===== src/rtl/cpu_cache_if.sv =====
// CPU-to-cache handshake controller: one command at a time, run as a valid/ready bus request.
// Optional bus-wait timeout enabled by defining CPU_CACHE_IF_TIMEOUT_EN.
module cpu_cache_if #(
    parameter int ADDR_W         = 32,
    parameter int DATA_W         = 32,
    parameter int TIMEOUT_CYCLES = 16
) (
    input  logic              clock,
    input  logic              reset,
    input  logic              cmd_valid,
    input  logic              cmd_rw,
    input  logic [ADDR_W-1:0] cmd_addr,
    input  logic [DATA_W-1:0] cmd_wdata,
    output logic              cmd_ready,
    output logic              rsp_valid,
    output logic [DATA_W-1:0] rsp_rdata,
    output logic              rsp_err,
    output logic              valid,
    output logic              rw,
    output logic [ADDR_W-1:0] addr,
    output logic [DATA_W-1:0] wr_data,
    input  logic [DATA_W-1:0] rd_data,
    input  logic              ready
);

    localparam logic [1:0] IDLE = 2'd0;
    localparam logic [1:0] REQ  = 2'd1;
    localparam logic [1:0] DONE = 2'd2;

    if (TIMEOUT_CYCLES < 1) begin : g_bad_timeout
        $error("TIMEOUT_CYCLES must be at least 1");
    end

    logic [1:0] state;
    logic       timeout_hit;

    // Handshake outputs decode straight from state so an async reset drops valid at once.
    assign cmd_ready = (state == IDLE);
    assign valid     = (state == REQ);
    assign rsp_valid = (state == DONE);

`ifdef CPU_CACHE_IF_TIMEOUT_EN
    localparam int CNT_W = $clog2(TIMEOUT_CYCLES + 1);

    logic [CNT_W-1:0] wait_cnt;
    logic             err;

    assign timeout_hit = (state == REQ) && (wait_cnt == CNT_W'(TIMEOUT_CYCLES - 1));
    assign rsp_err     = err;

    always_ff @(posedge clock or posedge reset) begin
        if (reset) begin
            wait_cnt <= '0;
        end else if (state != REQ) begin
            wait_cnt <= '0;
        end else begin
            wait_cnt <= wait_cnt + 1'b1;
        end
    end

    // Flag is set on the REQ edge that gives up and held through DONE only.
    always_ff @(posedge clock or posedge reset) begin
        if (reset) begin
            err <= 1'b0;
        end else if (state == REQ) begin
            err <= timeout_hit & ~ready;
        end else begin
            err <= 1'b0;
        end
    end
`else
    assign timeout_hit = 1'b0;
    assign rsp_err     = 1'b0;
`endif

    always_ff @(posedge clock or posedge reset) begin
        if (reset) begin
            state     <= IDLE;
            rw        <= 1'b0;
            addr      <= '0;
            wr_data   <= '0;
            rsp_rdata <= '0;
        end else begin
            case (state)
                IDLE: begin
                    if (cmd_valid) begin
                        state   <= REQ;
                        rw      <= cmd_rw;
                        addr    <= cmd_addr;
                        wr_data <= cmd_wdata;
                    end
                end
                REQ: begin
                    if (ready) begin
                        state <= DONE;
                        if (!rw) begin
                            rsp_rdata <= rd_data;
                        end
                    end else if (timeout_hit) begin
                        state <= DONE;
                    end
                end
                DONE:    state <= IDLE;
                default: state <= IDLE;
            endcase
        end
    end

endmodule


===== config.mk =====
export PLATFORM = asap7
export DESIGN_NAME = cpu_cache_if
export DESIGN_NICKNAME = d
export VERILOG_FILES = /design/src/rtl/cpu_cache_if.sv
export SDC_FILE = /design/constraint.sdc
export NUM_CORES = 1
export LEC_CHECK = 0
export BUFFER_PORTS_ARGS = -buffer_cell BUFx2_ASAP7_75t_R
export CAP_MARGIN = 20
export CORE_ASPECT_RATIO = 1.1
export CORE_UTILIZATION = 50
export CORNER = TC
export CTS_BUF_LIST = BUFx4_ASAP7_75t_R
export DETAILED_ROUTE_END_ITERATION = 10
export PLACE_DENSITY = 0.92
export RECOVER_POWER = 100
export SLEW_MARGIN = 30
export SYNTH_ARGS = -nofsm -noshare
export SYNTH_HDL_FRONTEND = slang
export SYNTH_SLANG_ARGS = --single-unit

===== constraint.sdc =====
# times in ps, capacitances in fF
create_clock -name clock -period 550 [get_ports clock]
set_clock_uncertainty 10 [all_clocks]
set_input_delay 55 -clock clock [delete_from_list [all_inputs] [get_ports clock]]
set_output_delay 55 -clock clock [all_outputs]
set_load 1 [all_outputs]

======== Word level (Yosys, flattened, before mapping) ========
Index checks and enable logic that the tools add are counted.
storage, ports and cells
  logic and storage cells ................. 17
  output and inout bits ................... 101
  register bits ........................... 99
cells by class
  mux-type cells .......................... 3
  bitwise operators ....................... 1
  reduce and logical (&&, ||, !) cells .... 4
  equality and inequality tests ........... 4
operators with widths
  cell                                                                     count
  2-bit 2-to-1 mux                                                         2
  2-bit case mux with 2 select lines                                       1
  2-bit AND reduction                                                      2
  3-bit AND reduction                                                      1
  2-bit by 1-bit == test with 1-bit output, second input constant          1
  2-bit == test, second input constant                                     1
  2-bit logical NOT                                                        1
  2-bit by 1-bit inequality test with 1-bit output, second input constant  1
  2-bit inequality test, second input constant                             1
  1-bit NOT                                                                1

======== Depth between registers and ports, before layout ========
Gate-level depths: netlist of run 1.
  depth in word-level cells ............... 3
  gate-level depth with buffers ........... 6
  depth with buffers taken out ............ 3

======== Worst setup path after synthesis of run 1 ========
No wires, ideal clock.
  path type ............................... register -> output
  start point ............................. register state[0]
  end point ............................... output port valid
  buffers on the path ..................... 1
  arrival ................................. 162.7 ps
  cell stages (with the launch flop) ...... 4
  path slack .............................. 322.3 ps
  cell sequence ........................... DFFASRHQNx1 INVx2 BUFx2 AND2x2
on the way
  longest elaborated chain between the ends .. 1
RTL lines
  element                                   RTL line  RTL
  start, declared                           34        logic [1:0] state;
  start signal, assigned                    78        state <= IDLE;
  start signal, assigned                    87        state <= REQ;
  start signal, assigned                    95        state <= DONE;
  2-bit by 1-bit == test with 1-bit output  39        assign valid = (state == REQ);
  end, declared                             18        output logic valid,
Every way passes these cells.

======== Final worst setup path of run 1 ========
  start point ............................. register state[1]
  end point ............................... register wr_data[18]
on the way
  longest elaborated chain between the ends .. 2
RTL lines
  element                        RTL line  RTL
  2-bit logical NOT              84        case (state)
  2-bit AND reduction (no line)  n/a
  end signal, assigned           90        wr_data <= cmd_wdata;
  end, declared                  21        output logic [DATA_W-1:0] wr_data,
Every way passes these cells.
A chain may end at the register's enable or synchronous reset.

==> results of run 1 <==
==> power groups by stage <==
stage | logic, mW | clock network (mW) | registers [mW]
CTS | 0.456 | 0.111 | 0.464
finish | 0.471 | 0.112 | 0.466
floorplan | 0.311 | 0 | 0.461
global route | 0.494 | 0.118 | 0.472
detailed placement | 0.447 | 0 | 0.470
global placement | 0.438 | 0 | 0.468
==> per-layer routing <==
layer	share of wire (%)	wire length (µm)
M2	29	496
M3	48	806
M4	17	288
M5	6.0	101
M6	0	0
M7	0	0
==> path summary, 6_finish.rpt <==
check / start / end / slack [ps]
setup / recovery: state[1] / wr_data[18] / 98
hold reg to reg: rsp_rdata[10] / rsp_rdata[10] / 47
hold / removal: cmd_addr[6] / addr[6] / 13
setup reg to reg: state[1] / wr_data[18] / 98
min in group asynchronous: reset / addr[0] / 21
max in group asynchronous: reset / addr[1] / 209
==> state kept, by name, summed over array words and instances (netlist names) <==
register / count
rsp_rdata: 32
state: 2
rw: 1
wr_data: 32
addr: 32
==> cell usage after synthesis, drive strengths merged <==
cell,number
NAND3,1
TIELO,1
TIEHI,1
NAND2,66
AND5,32
BUF,32
OA211,1
AND2,3
DFFASRHQN,99
AND3,1
INV,133
OR4,1
AOI21,32
OA21,65
==> cell usage in the layout, fill, tap and decap left out <==
cell type and instances:
OA21x2 65, OR4x1 1, INVx2 1, AOI21x1 32
INVx5 2, INVx3 1, DFFASRHQNx1 99, BUFx2 273
BUFx3 1, AND2x2 3, INVx4 3, BUFx24 2
TIELOx1 1, BUFx4 10, INVx1 132, NAND3x2 1
AND5x1 32, TIEHIx1 99, NAND2x1 66, AND3x1 1
OA211x2 1
==> per-stage QoR <==
| step | util [%] | total power [mW] | cell area, µm² | setup slack (ps) | hold WS, ps |
|---|---|---|---|---|---|
| finish | 71.4 | 1.05 | 93.5 | 97.9 | 13.1 |
| global route | 71.4 | 1.08 | 93.5 | 92.4 | 8.62 |
| CTS | 70.6 | 1.03 | 92.5 | 202 | 11.7 |
| detailed placement | 65.9 | 0.918 | 86.2 | 198 | 48.2 |
| global placement | 65.9 | 0.906 | 86.2 | 206 | 47.7 |
| floorplan | - | 0.772 | 72.0 | 222 | 46.2 |
==> layout make-up <==
type	count	area, µm²	share of cell area, %
flip-flops and latches	99	37.5	40.2
repair buffers	276	20.9	22.3
multi-input cells	202	20.7	22.2
inverters	133	5.86	6.27
tie cells	100	4.37	4.68
well taps	88	2.57	2.75
clock buffers	10	1.02	1.09
clock inverters	6	0.510	0.546
==> kinds of logic after synthesis <==
family / after synthesis / synth area share [%]
buf+inv: 165 / 13.8
other cells: 2 / 0.129
flops: 99 / 55.4
compound gates: 98 / 15.5
simple gates: 104 / 15.1
==> worst reg2reg max path: cells and delay by family (launching register included) <==
| family | cells | stage delay (ps) |
|---|---|---|
| simple gates | 2 | 55 |
| compound gates | 1 | 25 |
| flops | 1 | 63 |
| buf+inv | 4 | 286 |
==> results.md, run 1 <==
- Outcome: finished, final reports clean
- Die footprint: 186 µm²
- Clock Sink Count: 99
- Hold Buf Count CTS: 65
- CTS Root Cell: BUFx4
- Worst Path Arrival: 493 ps
- GRT overflow: 0
- Peak supply drop: 0.00435 V
- Period utilisation layout: 82.2%
- Drt initial violations: 231
- Switching Share: 36.3%
- Gate count of the mapped netlist: 468
- Setup TNS: 0 ps
- Final setup viols: 0
- Syn Area/Cell: roughly 0.14 µm²
- Critical path capture point type: flip-flop
- Crit. path cell count: 7
- First-pass GRT wire length: about 2600 µm
- Yosys warning count: 1
- Min Clock Period, post-route: 452 ps
- Max cap viols: 0
- Fillers: 557
- Req. time, crit path: 591 ps
- H-tree Lvls: 3
- #FFs+latches synth: 99
- M4 usage: 6.10%
- Fin nets: 922
- Slew @ Worst Pin: 221 ps
- Routed Antenna Nets: 0
- Count of different cell masters after synthesis: 20
- Share of cells above drive strength 1: 43.9%
- Combinational share of power: 44.9%
- Initial Util: 51.7%
- TritonRoute pass-1 iters: 4
- Slew HR: 30.9%
- Pleak: 62.5 nW
- HP Class: input pin to flip-flop
- I/O pins: around 200
- Buf+Inv Stages, Crit Path: 4
- Max Clk Rate: 2210 MHz
- Ant. Diodes: 0
- Final Max Tran Viols: 0
- CP top delay family: buffers and inverters
- Vias in the first global route: 5261
- Cell Count, Final, Fillers Out: just over 900
- M2 GRT Util: 22.3%
- Largest net degree at the start of global routing: 131
- Placed Cells: 827
- Post-Route WL: between 1500 and 2000 µm
- Area of the core: roughly 130 µm²
- Inserted Clock Buffers: 9
- Critical path peak fanout: between 50 and 60
- Hpwl dp: between 1000 and 1500 µm
- Endpoints failing hold: 0
- Critical path startpoint category: flip-flop
- GPL Wtd Cong: 0.556
- RSZ-0062 raised after global routing: false
- Clock Pin Slew Worst Setup and Hold Paths: 30 ps
- Vias/cell: around 6
- Int Pwr: 0.668 mW
- Area share of the largest cell type after synthesis: 55.4%
- Reg2Reg Depth: 7
- CP cell instances: BUFx2 > NAND3x2 > BUFx2 > BUFx24 > BUFx24 > NAND2x1 > OA21x2
- Die X: 13.1 µm
- DRC: 0
- Psw: roughly 0.38 mW
- Area Growth Syn to Fin: 38.1%
- Tot GR Track Use: 10.9%
- Sequential fraction of the synthesis area: 55.4%
- CTS tree: built
- Vias: 5547
- Seq pwr share: 44.4%
- Clock buffer depth: 2
- Mapped Area: 67.7 µm²
- M3 usage: roughly a fifth
- Wire per inst: 1.85 µm
- Post-CTS sizing: 0
- Die height: 14.2 µm
- Yosys top cell by area: DFFASRHQNx1
- Busiest metal layer after global routing: M2
- Port Buffers: 200
- Hold Path Depth: 3
- Dominant cells by area after synthesis: DFFASRHQNx1 55%, OA21x2 9.8%, NAND2x1 8.5%
- CP peak stage delay: between 70 and 80 ps
- Power per cell area: ~11000 nW/µm²
- Clock power share: a little over a tenth
- CP max-delay cell: BUFx2
- Worst-skew pair later-pin latency: 65 ps
- Post-CTS setup buffer count: 0
- Crit Path Class: flip-flop to flip-flop
- Placement row count: 44
No activity file was read; power rests on OpenSTA's default activity.
==> run 2, diff against run 1 <==
--- a/config.mk
+++ b/config.mk
@@ -5,6 +5,7 @@
 export SDC_FILE = /design/constraint.sdc
 export NUM_CORES = 1
 export LEC_CHECK = 0
+export ABC_AREA = 1
 export BUFFER_PORTS_ARGS = -buffer_cell BUFx2_ASAP7_75t_R
 export CAP_MARGIN = 20
 export CORE_ASPECT_RATIO = 1.1
@@ -12,7 +13,7 @@
 export CORNER = TC
 export CTS_BUF_LIST = BUFx4_ASAP7_75t_R
 export DETAILED_ROUTE_END_ITERATION = 10
-export PLACE_DENSITY = 0.92
+export PLACE_DENSITY = 0.9
 export RECOVER_POWER = 100
 export SLEW_MARGIN = 30
 export SYNTH_ARGS = -nofsm -noshare
==> constraint.sdc (replaced) <==
# times in ps, capacitances in fF
create_clock -name clock -period 445 [get_ports clock]
set_clock_uncertainty 10 [all_clocks]
set_input_delay 44.5 -clock clock [delete_from_list [all_inputs] [get_ports clock]]
set_output_delay 44.5 -clock clock [all_outputs]
set_load 1 [all_outputs]
==> run 2 against run 1 <==
Against the previous run: the run now ends with max-capacitance violations, max-slew violations unresolved; synthesized cell count grew 15%; global-route usage increased by 0.60 points; flip-flop and latch count unchanged; routed wire length rose by 14%; total power grew 16%; clock power up 19%; register-to-register slack got worse by 24 ps.
==> results.md, run 2 <==
- RR Startpoint: state[1]
- Clock Sink Count: 99
- Critical path capture point type: flip-flop
- Final Max Tran Viols: 93
- RR Endpoint: addr[9]
- Syn Area/Cell: about 0.14 µm²
- Crit Path Class: flip-flop to flip-flop
- Multi-input logic area: 27.8 µm²
- Fin nets: around 1100
- Die X: 13.8 µm
- TritonRoute pass-1 iters: 2
- Most frequent cell after synthesis: INVx1
- Vias/cell: 5.93
- Slew @ Worst Pin: 507 ps
- Ant. Diodes: 0
- First-pass GRT wire length: 3050 µm
- Worst Path Arrival: 420 ps
- Period utilisation layout: 83.4%
- M2 wire length: roughly 560 µm
- Max Clk Rate: 2690 MHz
- I/O pins: 202
- Sequential fraction of the synthesis area: 48.8%
- Most common cell after layout, fill and taps aside: BUFx2
- Worst-skew pair later-pin latency: 66 ps
- Yosys top cell by area: DFFASRHQNx1
- Largest net degree at the start of global routing: 66
- Worst Setup SP: state[1]
- Max Used Layer: M5
- Largest registers: addr x32, rsp_rdata x32, wr_data x32
- Min Clock Period, post-route: ~370 ps
- Vias: 6438
- RSZ-0062 raised after global routing: false
- Req. time, crit path: roughly 500 ps
- Area of the core: 149 µm²
- Area share of the largest cell type after synthesis: 48.8%
- Share of cells above drive strength 1: 39.8%
- Gate count of the mapped netlist: about 540
- Failing checks: max-capacitance violations, max-slew violations
- Placed Cells: 904
- Count of different cell masters after synthesis: 18
- H-tree Lvls: 3
- Clock Pin Slew Worst Setup and Hold Paths: 28 ps
- Top FF cell, synth: DFFASRHQNx1
- Hpwl dp: 1200 µm
- CTS tree: built
- Routed Antenna Nets: 0
- Fillers: 641
- Final setup viols: 0
- Wire per inst: approximately 1.8 µm
- Worst Setup EP: addr[9]
- Drt initial violations: 112
- Commonest cells in the synthesized netlist: 166 x INVx1, 163 x OAI21x1, 99 x DFFASRHQNx1, 33 x NAND2x1, 32 x NAND3x1
- Critical path startpoint category: flip-flop
- CTS Root Cell: BUFx4
- R2r setup slk: 74 ps
- Mapped Area: 76.9 µm²
- Pleak: 68.4 nW
- Leading cell types in the layout, fill and taps excluded: 367 x BUFx2, 166 x INVx1, 163 x OAI21x1
- Critical path peak fanout: 22
- Endpoints failing hold: 0
- Reg2Reg Depth: 5
- Initial Util: around half
- Power per cell area: 11100 nW/µm²
- Post-Route WL: slightly below 2000 µm
- Setup TNS: 0 ps
- Cell Count, Final, Fillers Out: 1086
- Outcome: finished, violations left
- Max cap viols: 1
- M3 WL: around 1000 µm
- Die height: 15.0 µm
- Routed wl M4: between 200 and 250 µm
- DRC: 0
- Post-CTS sizing: 0
- #FFs+latches synth: 99
- Dominant cells by area after synthesis: DFFASRHQNx1 49%, OAI21x1 25%, INVx1 9.4%
- HP Class: input pin to flip-flop
- Post-CTS setup buffer count: 0
- Inserted Clock Buffers: 9
- Post-synth ARST share: between 90% and 100%
- Peak supply drop: 0.00373 V
- Area Growth Syn to Fin: 42.1%
- Register Area: 37.5 µm²
- GRT overflow: 0
- Port Buffers: 200
- Placement row count: 47
- Tot GR Track Use: between 10% and 20%
- GPL Wtd Cong: 0.563
- Slew HR: -58.4%
- Clock buffer depth: 2
- Yosys warning count: 1
- Vias in the first global route: approximately 6400
- Die footprint: 207 µm²
-- run 2: repair_timing --
item	CTS	global route
endpoints found under the setup margin	0	0
hold buffers	164	0
hold endpoints to repair	99	0
-- run 2: worst min-delay path by stage --
stage	endpoint	slack (ps)	startpoint	cells after the start
detailed placement	state[0]	53	ready	2
global route	state[1]	1	ready	3
CTS	state[1]	2	ready	3
finish	state[1]	5	ready	3
global placement	state[0]	52	ready	2
floorplan	state[0]	31	ready	1
-- run 2: kinds of logic after synthesis --
logic type	Yosys count	synth area share, %
AO/OA/AOI/OAI	163	24.7
other	2	0.114
flip-flops	99	48.8
AND/OR/NAND/NOR	72	11.5
buffers and inverters	202	14.8
-- run 2: area by class of cell --
type / count / share of cell area [%]
Clock inverter: 6 / 0.361
Timing Repair Buffer: 375 / 25.7
Inverter: 167 / 6.72
Multi-Input combinational cell: 235 / 25.4
Tie cell: 100 / 4.01
Tap cell: 94 / 2.51
Clock buffer: 10 / 0.935
Sequential cell: 99 / 34.4
-- run 2: critical path, cell delays in order, from the launching register on --
cell	delay, ps
DFFASRHQNx1	86
NAND2x2	26
INVx1	18
NAND2x1	108
BUFx2	89
OAI21x1	21
-- run 2: stage by stage --
step           instance area, µm²  setup slack [ps]  power (mW)  hold slack [ps]  utilization, %
2_1_floorplan                81.1               128       0.892             30.9               -
3_3_place_gp                 95.6               153        1.04             52.5            64.0
3_5_place_dp                 95.6               150        1.05             52.9            64.0
4_1_cts                       109              99.9        1.20             1.92            72.9
5_1_grt                       109              61.4        1.26             1.30            73.1
6_report                      109              73.7        1.21             5.20            73.1
-- run 2: power breakdown --
part	switching [mW]	internal, mW
clock	0.0882	0.0449
sequential	0.0365	0.410
combinational	0.386	0.247
total	0.511	0.702
-- run 2: layer usage --
layer  up-vias  global-route usage, %
M1        2407                      -
M7           -                      0
M2        3376                   21.4
M5           0                   4.99
M3         514                   24.9
M4         141                   4.62
M6           0                      0
==> run 3, diff against run 2 <==
--- a/config.mk
+++ b/config.mk
@@ -9,11 +9,11 @@
 export BUFFER_PORTS_ARGS = -buffer_cell BUFx2_ASAP7_75t_R
 export CAP_MARGIN = 20
 export CORE_ASPECT_RATIO = 1.1
-export CORE_UTILIZATION = 50
+export CORE_UTILIZATION = 48
 export CORNER = TC
 export CTS_BUF_LIST = BUFx4_ASAP7_75t_R
 export DETAILED_ROUTE_END_ITERATION = 10
-export PLACE_DENSITY = 0.9
+export PLACE_DENSITY = 0.91
 export RECOVER_POWER = 100
 export SLEW_MARGIN = 30
 export SYNTH_ARGS = -nofsm -noshare
==> constraint.sdc (replaced) <==
# times in ps, capacitances in fF
create_clock -name clock -period 330 [get_ports clock]
set_clock_uncertainty 10 [all_clocks]
set_input_delay 33 -clock clock [delete_from_list [all_inputs] [get_ports clock]]
set_output_delay 33 -clock clock [all_outputs]
set_load 1 [all_outputs]
==> run 3 against run 2 <==
Against the previous run: the run ends with max-slew violations unresolved; hold slack got worse by 1.9 ps; global-route usage rose by 0.19 points; non-clock buffer count rose by 39; die area rose by 3.6%; first-iteration DRC count rose by 74%; critical path depth fell by 2; worst setup slack got worse by 43 ps; total power rose by 36%; combinational power rose by 37%; routed wire length rose by 6.6%; critical path type is now flip-flop to output port; largest cell class unchanged.
==> results.md, run 3 (synthesized netlist as in run 2, its figures left out) <==
- Final Max Tran Viols: 42
- Req. time, crit path: between 200 and 300 ps
- Placement row count: 48
- Area of the core: 155 µm²
- Busiest metal layer after global routing: M3
- First-pass GRT wire length: 3150 µm
- Wire per inst: ~1.8 µm
- Fin nets: between 1000 and 1500
- Share of cells above drive strength 1: ~42%
- Worst Path Arrival: 256 ps
- Outcome: finished, violations left
- Die footprint: 215 µm²
- Critical path peak fanout: 8
- Period utilisation layout: between 90% and 100%
- Slew @ Worst Pin: 361 ps
- M3 WL: 1120 µm
- Setup ws final: 31.0 ps
- Final setup viols: 0
- Max cap viols: 0
- M4 usage: 4.04%
- TritonRoute pass-1 iters: 5
- GRT overflow: 0
- Area Growth Syn to Fin: 45.6%
- GPL Wtd Cong: 0.558
- Hpwl dp: about 1300 µm
- Die height: between 15 and 20 µm
- Dpl ws: 75.3 ps
- Drt initial violations: between 150 and 200
- RSZ-0062 raised after global routing: false
- CP cell instances: INVx1 > NOR2x1 > BUFx2
- CTS tree: built
- Failing checks: max-slew violations
- Worst Setup EP: valid
- Reg2Reg Depth: 4
- RR Startpoint: rw
- Min Clock Period, post-route: between 200 and 300 ps
- Slew HR: -12.9%
- Clock Sink Count: 99
- Vias in the first global route: 6640
- Largest net degree at the start of global routing: 56
- Post-CTS setup buffer count: 0
- Largest registers: addr x32, rsp_rdata x32, wr_data x32
- Worst-skew pair later-pin latency: 65 ps
- DRC: 0
- Setup TNS: 0 ps
- Routed wl M4: 212 µm
- R2r setup slk: 35 ps
- HP Class: input pin to flip-flop
- Inserted Clock Buffers: 9
- M3 usage: 26.6%
- Post-CTS sizing: 0
- Post-Route WL: 2060 µm
- RR Endpoint: rsp_rdata[13]
- Vias/cell: 5.95
- Max Clk Rate: 3340 MHz
- Worst Setup SP: state[1]
- Most common cell after layout, fill and taps aside: BUFx2
- Critical path startpoint category: flip-flop
- Initial Util: approximately half
- M2 wire length: around 560 µm
- CP max-delay cell: DFFASRHQNx1
- Vias: 6705
- Ant. Diodes: 0
- CTS Root Cell: BUFx4
- M2 GRT Util: about a fifth
- Clock Pin Slew Worst Setup and Hold Paths: 29 ps
- H-tree Lvls: 3
- Tot GR Track Use: 11.6%
- Critical path capture point type: output port
- Crit Path Class: flip-flop to output port
- Endpoints failing hold: 0
- CP peak stage delay: 85 ps
- Final Util: 72.0%
- Hold Buf Count CTS: 187
- Power per cell area: about 15000 nW/µm²
- Die X: 14.1 µm
- I/O pins: 202
- Clock buffer depth: 2
- Routed Antenna Nets: 0
- Leading cell types in the layout, fill and taps excluded: 405 x BUFx2, 165 x INVx1, 163 x OAI21x1
- Peak supply drop: about 0.0040 V
- Pleak: 70.7 nW
- Port Buffers: 200
- Fillers: 648
-- run 3: cell count changes in the layout (fill, tap and decap cells not counted), moves of 2 or more --
cell,change
BUFx2,+38
BUFx10,+2
BUFx12f,-2
BUFx3,+2
-- run 3: critical path, delay by kind of cell, from the launching register on --
kind	cells	cell delay (ps)
flops	1	85
buf+inv	2	59
simple gates	1	45
-- run 3: stage by stage --
stage | total power [mW] | hold WS [ps] | cell area (µm²) | cells
4_1_cts | 1.64 | -21.7 | 111 | 1112
3_3_place_gp | 1.42 | 42.5 | 96.3 | 910
5_1_grt | 1.71 | 0.455 | 112 | 1126
3_5_place_dp | 1.43 | 42.6 | 96.3 | 910
2_1_floorplan | 1.20 | 19.4 | 81.1 | 636
6_report | 1.65 | 3.26 | 112 | 1126
-- run 3: layout make-up --
class / count / area (µm²) / share of cell area [%]
multi-input combinational: 235 / 27.7 / 24.8
timing repair buffer: 414 / 30.7 / 27.5
tie: 100 / 4.37 / 3.91
tap: 96 / 2.80 / 2.50
clock buffer: 11 / 1.12 / 1.00
sequential: 99 / 37.5 / 33.6
clock inverter: 4 / 0.248 / 0.222
inverter: 167 / 7.36 / 6.58
-- run 3: layer usage --
metal,share of wire [%],up-vias
M1,-,2484
M2,27,3525
M3,55,525
M4,10,169
M5,8.0,2
M6,0,0
M7,0,-
-- run 3: worst min-delay path by stage --
stage | start | to | slack, ps | cells after the start
after global routing | cmd_wdata[11] | wr_data[11] | 0.5 | 5
final | cmd_wdata[12] | wr_data[12] | 3 | 5
after CTS | rd_data[16] | rsp_rdata[16] | -22 | 3
after global placement | ready | state[0] | 42 | 2
after detailed placement | ready | state[0] | 43 | 2
after floorplan | ready | state[0] | 19 | 1
-- run 3: where the power goes --
group          switching [mW]  total, mW  internal, mW
clock                   0.115      0.179        0.0636
combinational           0.531      0.868         0.337
sequential             0.0511      0.604         0.553
